### config.mk
export PLATFORM = asap7
export DESIGN_NAME = pll_lock_supervisor
export DESIGN_NICKNAME = d
export VERILOG_FILES = /design/src/rtl/pll_lock_supervisor.sv
export SDC_FILE = /design/constraint.sdc
export NUM_CORES = 1
export LEC_CHECK = 0
export ABC_AREA = 1
export BUFFER_PORTS_ARGS = -buffer_cell BUFx2_ASAP7_75t_R
export CAP_MARGIN = 20
export CORE_MARGIN = 3
export CORE_UTILIZATION = 60
export CORNER = TC
export CTS_CLUSTER_SIZE = 30
export DETAILED_ROUTE_END_ITERATION = 7
export HOLD_SLACK_MARGIN = 2.0
export PLACE_DENSITY = 0.78
export REMOVE_ABC_BUFFERS = 1
export SLEW_MARGIN = 0
export SYNTH_ARGS = -nofsm -noshare
export SYNTH_HDL_FRONTEND = slang
export SYNTH_SLANG_ARGS = --single-unit
### constraint.sdc
# times in ps, capacitances in fF
create_clock -name clk_74a -period 390 [get_ports clk_74a]
set_input_delay 19.5 -clock clk_74a [delete_from_list [all_inputs] [get_ports clk_74a]]
set_output_delay 19.5 -clock clk_74a [all_outputs]
set_load 0.5 [all_outputs]
### src/rtl/pll_lock_supervisor.sv
// PLL reset/lock supervisor: pulses the PLL reset, waits for stable lock,
// releases the core reset and re-runs the sequence on timeout, lock loss or request.
module pll_lock_supervisor #(
    parameter int RST_CYCLES     = 16,
    parameter int STABLE_CYCLES  = 1024,
    parameter int TIMEOUT_CYCLES = 1048576,
    parameter int CNT_W          = 8
) (
    input  logic             clk_74a,
    input  logic             reset_n,
    input  logic             pll_locked,
    input  logic             restart_req,
    output logic             pll_rst,
    output logic             core_reset_n,
    output logic             running,
    output logic [1:0]       state,
    output logic [CNT_W-1:0] retry_count,
    output logic [CNT_W-1:0] lock_loss_count
);

    localparam int RW = $clog2(RST_CYCLES);
    localparam int SW = $clog2(STABLE_CYCLES + 1);
    localparam int TW = $clog2(TIMEOUT_CYCLES);

    localparam logic [RW-1:0] RST_LAST    = RW'(RST_CYCLES - 1);
    localparam logic [SW-1:0] STABLE_LAST = SW'(STABLE_CYCLES - 1);
    localparam logic [TW-1:0] TMO_LAST    = TW'(TIMEOUT_CYCLES - 1);

    typedef enum logic [1:0] {
        RESET_PLL = 2'd0,
        WAIT_LOCK = 2'd1,
        RUN       = 2'd2
    } state_t;

    state_t        st;
    logic [1:0]    sync_q;
    logic          locked_s;
    logic [RW-1:0] rst_cnt;
    logic [SW-1:0] stable_cnt;
    logic [TW-1:0] tmo_cnt;

    assign locked_s = sync_q[1];
    assign state    = st;

    // pll_locked comes from the PLL's own clock domain; only the synchronized copy is used.
    always_ff @(posedge clk_74a or negedge reset_n) begin
        if (!reset_n) begin
            sync_q <= 2'b00;
        end else begin
            sync_q <= {sync_q[0], pll_locked};
        end
    end

    always_ff @(posedge clk_74a or negedge reset_n) begin
        if (!reset_n) begin
            st              <= RESET_PLL;
            pll_rst         <= 1'b1;
            core_reset_n    <= 1'b0;
            running         <= 1'b0;
            rst_cnt         <= '0;
            stable_cnt      <= '0;
            tmo_cnt         <= '0;
            retry_count     <= '0;
            lock_loss_count <= '0;
        end else if (restart_req) begin
            st           <= RESET_PLL;
            pll_rst      <= 1'b1;
            core_reset_n <= 1'b0;
            running      <= 1'b0;
            rst_cnt      <= '0;
            stable_cnt   <= '0;
            tmo_cnt      <= '0;
            // A lock drop coinciding with the request is still recorded.
            if (st == RUN && !locked_s && lock_loss_count != '1) begin
                lock_loss_count <= lock_loss_count + 1'b1;
            end
        end else begin
            case (st)
                RESET_PLL: begin
                    if (rst_cnt == RST_LAST) begin
                        st         <= WAIT_LOCK;
                        pll_rst    <= 1'b0;
                        rst_cnt    <= '0;
                        stable_cnt <= '0;
                        tmo_cnt    <= '0;
                    end else begin
                        rst_cnt <= rst_cnt + 1'b1;
                    end
                end
                WAIT_LOCK: begin
                    // Stable completion is tested first so it wins a tie with the timeout.
                    if (locked_s && stable_cnt == STABLE_LAST) begin
                        st           <= RUN;
                        core_reset_n <= 1'b1;
                        running      <= 1'b1;
                        rst_cnt      <= '0;
                        stable_cnt   <= '0;
                        tmo_cnt      <= '0;
                    end else if (tmo_cnt == TMO_LAST) begin
                        st         <= RESET_PLL;
                        pll_rst    <= 1'b1;
                        rst_cnt    <= '0;
                        stable_cnt <= '0;
                        tmo_cnt    <= '0;
                        if (retry_count != '1) begin
                            retry_count <= retry_count + 1'b1;
                        end
                    end else begin
                        stable_cnt <= locked_s ? stable_cnt + 1'b1 : '0;
                        tmo_cnt    <= tmo_cnt + 1'b1;
                    end
                end
                RUN: begin
                    if (!locked_s) begin
                        st           <= RESET_PLL;
                        pll_rst      <= 1'b1;
                        core_reset_n <= 1'b0;
                        running      <= 1'b0;
                        rst_cnt      <= '0;
                        stable_cnt   <= '0;
                        tmo_cnt      <= '0;
                        if (lock_loss_count != '1) begin
                            lock_loss_count <= lock_loss_count + 1'b1;
                        end
                    end
                end
                default: begin
                    st           <= RESET_PLL;
                    pll_rst      <= 1'b1;
                    core_reset_n <= 1'b0;
                    running      <= 1'b0;
                    rst_cnt      <= '0;
                    stable_cnt   <= '0;
                    tmo_cnt      <= '0;
                end
            endcase
        end
    end

endmodule

Word level (Yosys, flattened, before mapping)
Cells that the tools add are included.
{"block": "word_totals", "output_inout_bits": 21, "word_cells": 86, "regBits": 57, "inputBits": 4}
{"block": "op_classes", "mux": 40, "n_addsub": 5, "reduce_logical": 14, "n_eq_ne": 16, "bitwise_logic": 2}
{"op": "2-to-1 mux 20 bit", "n": 5}
{"op": "2-to-1 mux 11 bit", "n": 6}
{"op": "one-hot mux 20 bit (3 select lines)", "n": 1}
{"op": "2-to-1 mux 8 bit", "n": 5}
{"op": "one-hot mux 11 bit (3 select lines)", "n": 1}
{"op": "adder 20 x 1 -> 20 bit (second input constant)", "n": 1}
{"op": "== test 20 bit (second input constant)", "n": 1}
{"op": "2-to-1 mux 4 bit", "n": 5}
{"op": "adder 8 x 1 -> 8 bit (second input constant)", "n": 2}
{"op": "inequality test 8 bit (second input constant)", "n": 2}
{"op": "inequality test 3 bit (second input constant)", "n": 5}
{"op": "one-hot mux 4 bit (3 select lines)", "n": 1}
{"op": "adder 11 x 1 -> 11 bit (second input constant)", "n": 1}
{"op": "== test 11 x 10 -> 1 bit (second input constant)", "n": 1}
{"op": "2-to-1 mux 2 bit", "n": 5}
{"op": "2-to-1 mux 1 bit", "n": 8}
{"op": "AND reduction 4 bit", "n": 2}
{"op": "one-hot mux 1 bit (3 select lines)", "n": 2}
{"op": "one-hot mux 2 bit (3 select lines)", "n": 1}
{"op": "AND reduction 3 bit", "n": 2}
{"op": "AND reduction 5 bit", "n": 1}
{"op": "adder 4 x 1 -> 4 bit (second input constant)", "n": 1}
{"op": "== test 4 bit (second input constant)", "n": 1}
{"op": "inequality test 2 bit (second input constant)", "n": 2}
{"op": "10 further kinds", "n": 15}

Logic depth before layout (Yosys ltp)
{"block": "depth", "depth_word": 6, "mapped_depth": 9, "ltp_nobuf": 9}

Least setup slack after synthesis
Ideal clock, no wire load.
{"block": "synth_timing", "path_type": "register to register", "start": "reg stable_cnt[4]", "end": "reg pll_rst", "n_path_buf": 0, "required_ps": 365.8, "arrival_time_ps": 294.9, "path_slack_ps": 70.9, "setup_time_ps": 24.2, "synth_period_minus_slack_ps": 319.1, "path_stages_with_launch": 9, "path_cell_list": "DFFASRHQNx1 NOR2x2 NAND2x1 NOR2x2 AOI21x1 NAND2x2 NAND2x2 NOR2x1 AOI21x1"}
{"block": "synth_between", "elab_chain_len": 4}
{"element": "start: declaration", "line": "39", "source": "logic [SW-1:0] stable_cnt;"}
{"element": "start signal: assignment", "line": "109", "source": "stable_cnt <= locked_s ? stable_cnt + 1'b1 : '0;"}
{"element": "== test 11 x 10 -> 1 bit", "line": "92", "source": "if (locked_s && stable_cnt == STABLE_LAST) begin"}
{"element": "logical AND 1 bit", "line": "92"}
{"element": "inequality test 3 bit (no line)"}
{"element": "AND reduction 4 bit (no line)"}
{"element": "end signal: assignment", "line": "82", "source": "pll_rst <= 1'b0;"}
{"element": "end signal: assignment", "line": "101", "source": "pll_rst <= 1'b1;"}
{"element": "end signal: assignment", "line": "116", "source": "pll_rst <= 1'b1;"}
{"element": "end: declaration", "line": "13", "source": "output logic pll_rst,"}
No other way between the ends.
A chain may end at the register's enable or synchronous reset.

Worst setup path after layout
{"block": "layout_timing", "start": "reg tmo_cnt[1]", "end": "reg tmo_cnt[19]"}
{"block": "layout_between", "elab_chain_len": 5, "elab_cells_between_ends": 6, "cone_classes": "add/sub: 1; eq/ne: 1; mux: 4"}
{"element": "start: declaration", "line": "40", "source": "logic [TW-1:0] tmo_cnt;"}
{"element": "start signal: assignment", "line": "110", "source": "tmo_cnt <= tmo_cnt + 1'b1;"}
{"element": "adder 20 x 1 -> 20 bit or == test 20 bit (tied branches)", "line": "110, 99"}
{"element": "2-to-1 mux 20 bit *", "line": "99", "source": "end else if (tmo_cnt == TMO_LAST) begin"}
{"element": "2-to-1 mux 20 bit *", "line": "92"}
{"element": "one-hot mux 20 bit (3 select lines) *", "line": "78", "source": "case (st)"}
{"element": "2-to-1 mux 20 bit *", "line": "65", "source": "end else if (restart_req) begin"}
Every way passes the cells marked *; elsewhere a longest branch is shown, timed or not.

==> key figures <==
Timing
  – RSZ-0062 raised after global routing: no
  – Fmax: 2980 MHz
  – Clock Skews: 5.88 ps
  – Worst slew pin tran: 197 ps
  – Tcrit/Tclk final: 0.860
  – Slew margin rel.: 0.385
  – Final WS setup: 54.7 ps
  – Fin Hold WS: 7.04 ps
  – Total negative slack: 0 ps
  – Final setup vio count: 0
  – Final max-slew violation count: 0
  – Fin crit period: 335 ps
  – Hold Vio Cnt, Final: 0

Finish
  – Layout Cells excl Fill: 507
  – # fillers: 414
  – Area grow syn2layout: 16.8%
  – ANT cells: 0
  – Share of cells above drive strength 1: 0.246
  – Final net count: 443

Die
  – Total die area: 228 µm²
  – Rows: 32
  – Core region area: 77.9 µm²
  – Die width: 15.1 µm
  – Initial core utilization: 0.637
  – I/O pin cnt: 25
  – Die Y: 15.1 µm

Detailed routing
  – DR WL M3: 430 µm
  – Final WL: 848 µm
  – Vias per cell: 6.16
  – Vias: 3124
  – WL M2: 317 µm
  – DRC viols: 0
  – M4 WL post-DR: 82 µm
  – Final ANT Viol Nets: 0
  – Starting DRC count in detailed routing: 85
  – DR pass1 iterations: 2
  – Per-cell routed wire length: 1.67 µm

Global routing
  – Largest net degree at the start of global routing: 47
  – Grt total ovfl: 0
  – Vias in the first global route: 2930
  – GRT Total Usage: 0.0473
  – First-pass GRT wire length: 1.41 mm

Power
  – Peak supply drop: 2.21 mV
  – Leak pwr: 38.6 nW
  – PD cells: 7510 nW/µm²

Flow run
  – Max cap viols: 0

Synth
  – Yosys top cell by area: DFFASRHQNx1
  – Primary FF master, synth: DFFASRHQNx1
  – FFs w/ async S/R, synth: 1.00
  – Yosys cell types: 30
  – Register area share after synthesis: 0.436
  – Synthesized flop and latch total: 57
  – Synth Warn #: 1
  – Most common cell in the synthesized netlist: DFFASRHQNx1
  – Area contributors post-synth: DFFASRHQNx1, NOR2x1, NAND2x1, XOR2x2, INVx1
  – Synth Cell Area: 49.6 µm²
  – Most frequent cells after synthesis: DFFASRHQNx1, INVx1, NOR2x1, NAND2x1, XOR2x2
  – Synth Area per Inst: 0.146 µm²
  – Cells after Synth: 340
  – Synth top area share: 0.436

Worst setup path
  – Setup Crit Path Kind: register to register
  – CP arrival: 377 ps
  – Startpoint class of the critical path: register
  – Reg2Reg Setup Slack: 55 ps
  – Worst path required time: 432 ps
  – Maximum fanout along the worst path: 9
  – Type of destination of the critical path: register

CTS
  – Clock Pin Slew Worst Setup and Hold Paths: 30 ps
  – CTS tree: built
  – H-tree levels: 3
  – Total CTS buffers: 9
  – CTS Buffer Depth: 2
  – Root Driver: BUFx2
  – Clock Sink Count: 57
  – Post-CTS setup buffers: 0
  – Latest clock arrival within the worst-skew pair: 62 ps

Placement
  – Port bufs: 24
  – Post-place setup slack: 58.5 ps
  – Final HPWL DP: 670 µm
  – Placed cells: 486
  – Placer Congestion: 0.545

Run status
  – Status: finished clean

Worst hold path
  – Worst min path class: input pin to asynchronous set/reset pin
per-layer routing:
metal | GRT usage | part of all wire
M4 | 0.0203 | 0.097
M6 | 0 | 0
M2 | 0.101 | 0.37
M5 | 0.0105 | 0.021
M7 | 0 | 0
M3 | 0.0973 | 0.51
state kept, by name, indices dropped and copies added (netlist names):
signal           count
rst_cnt              4
running              1
retry_count          8
pll_rst              1
lock_loss_count      8
sync_q               2
stable_cnt          11
state                2
tmo_cnt             20
final timing paths:
kind | startpoint | endpoint | cells past startpoint
max | tmo_cnt[1] | tmo_cnt[19] | 8
min | reset_n | lock_loss_count[5] | 2
max in group asynchronous | reset_n | tmo_cnt[12] | 3
min reg2reg | sync_q[0] | sync_q[1] | 1
max reg2reg | tmo_cnt[1] | tmo_cnt[19] | 8
min in group clk_74a | restart_req | running | 6
cells in the final DEF (no fill, tap or decap), types with 2 or more instances in the layout:
cell / Yosys / routed
DFFASRHQNx1: 57 / 57
TIEHIx1: 1 / 57
INVx1: 52 / 52
NOR2x1: 42 / 42
NAND2x1: 39 / 39
BUFx2: 2 / 39
XOR2x2: 21 / 21
AND3x1: 14 / 14
AOI21x1: 12 / 12
NAND3x1: 12 / 12
OAI22x1: 12 / 12
OAI21x1: 12 / 12
AND2x2: 10 / 10
AO21x1: 8 / 8
OA21x2: 8 / 8
XNOR2x2: 7 / 7
NAND2x2: 6 / 6
NOR3x1: 5 / 5
BUFx3: 1 / 5
OR3x1: 4 / 4
BUFx8: 0 / 4
NOR2x2: 3 / 3
AND4x1: 3 / 3
AO22x1: 2 / 2
cell type report:
class / count / area, µm² / area share
Timing Repair Buffer: 35 / 2.62 / 0.0453
Multi-Input combinational cell: 225 / 25.3 / 0.436
Inverter: 54 / 2.43 / 0.0420
Clock buffer: 14 / 1.56 / 0.0269
Sequential cell: 57 / 21.6 / 0.373
Tie cell: 57 / 2.49 / 0.0430
Tap cell: 64 / 1.87 / 0.0322
Clock inverter: 1 / 0.0729 / 0.00126
logic make-up after synthesis:
| kind of cell | synth area share |
|---|---|
| and+or+nand+nor | 0.284 |
| AOI/OAI and AO/OA | 0.136 |
| DFF | 0.436 |
| buffers and inverters | 0.0538 |
| xor gates and xnor gates | 0.0905 |
| other | 0.000882 |
power breakdown:
part | internal [mW] | switching, mW
sequential | 0.136 | 0.0178
clock | 0.0687 | 0.0600
combinational | 0.0591 | 0.0930
total | 0.264 | 0.171
metrics by stage:
stage | utilization | power (mW) | cell area (µm²)
2_1_floorplan | - | 0.273 | 51.8
3_3_place_gp | 0.717 | 0.309 | 55.9
3_5_place_dp | 0.717 | 0.310 | 55.9
4_1_cts | 0.743 | 0.437 | 57.9
5_1_grt | 0.744 | 0.452 | 57.9
6_report | 0.744 | 0.435 | 57.9
timing repair:
action | 4_1_cts | 5_1_grt
gates resized for setup | 0 | 0
hold endpoints to repair | 46 | 1
hold buffers | 5 | 1
critical path, cell delays in order, from the launching register on:
cell and delay [ps]:
DFFASRHQNx1 67, NOR2x1 26, NAND2x2 25, NOR2x1 32
NAND3x1 43, NAND2x2 37, NAND2x2 44, INVx5 20
AOI21x1 16
Power figures use the tool's default switching activity.
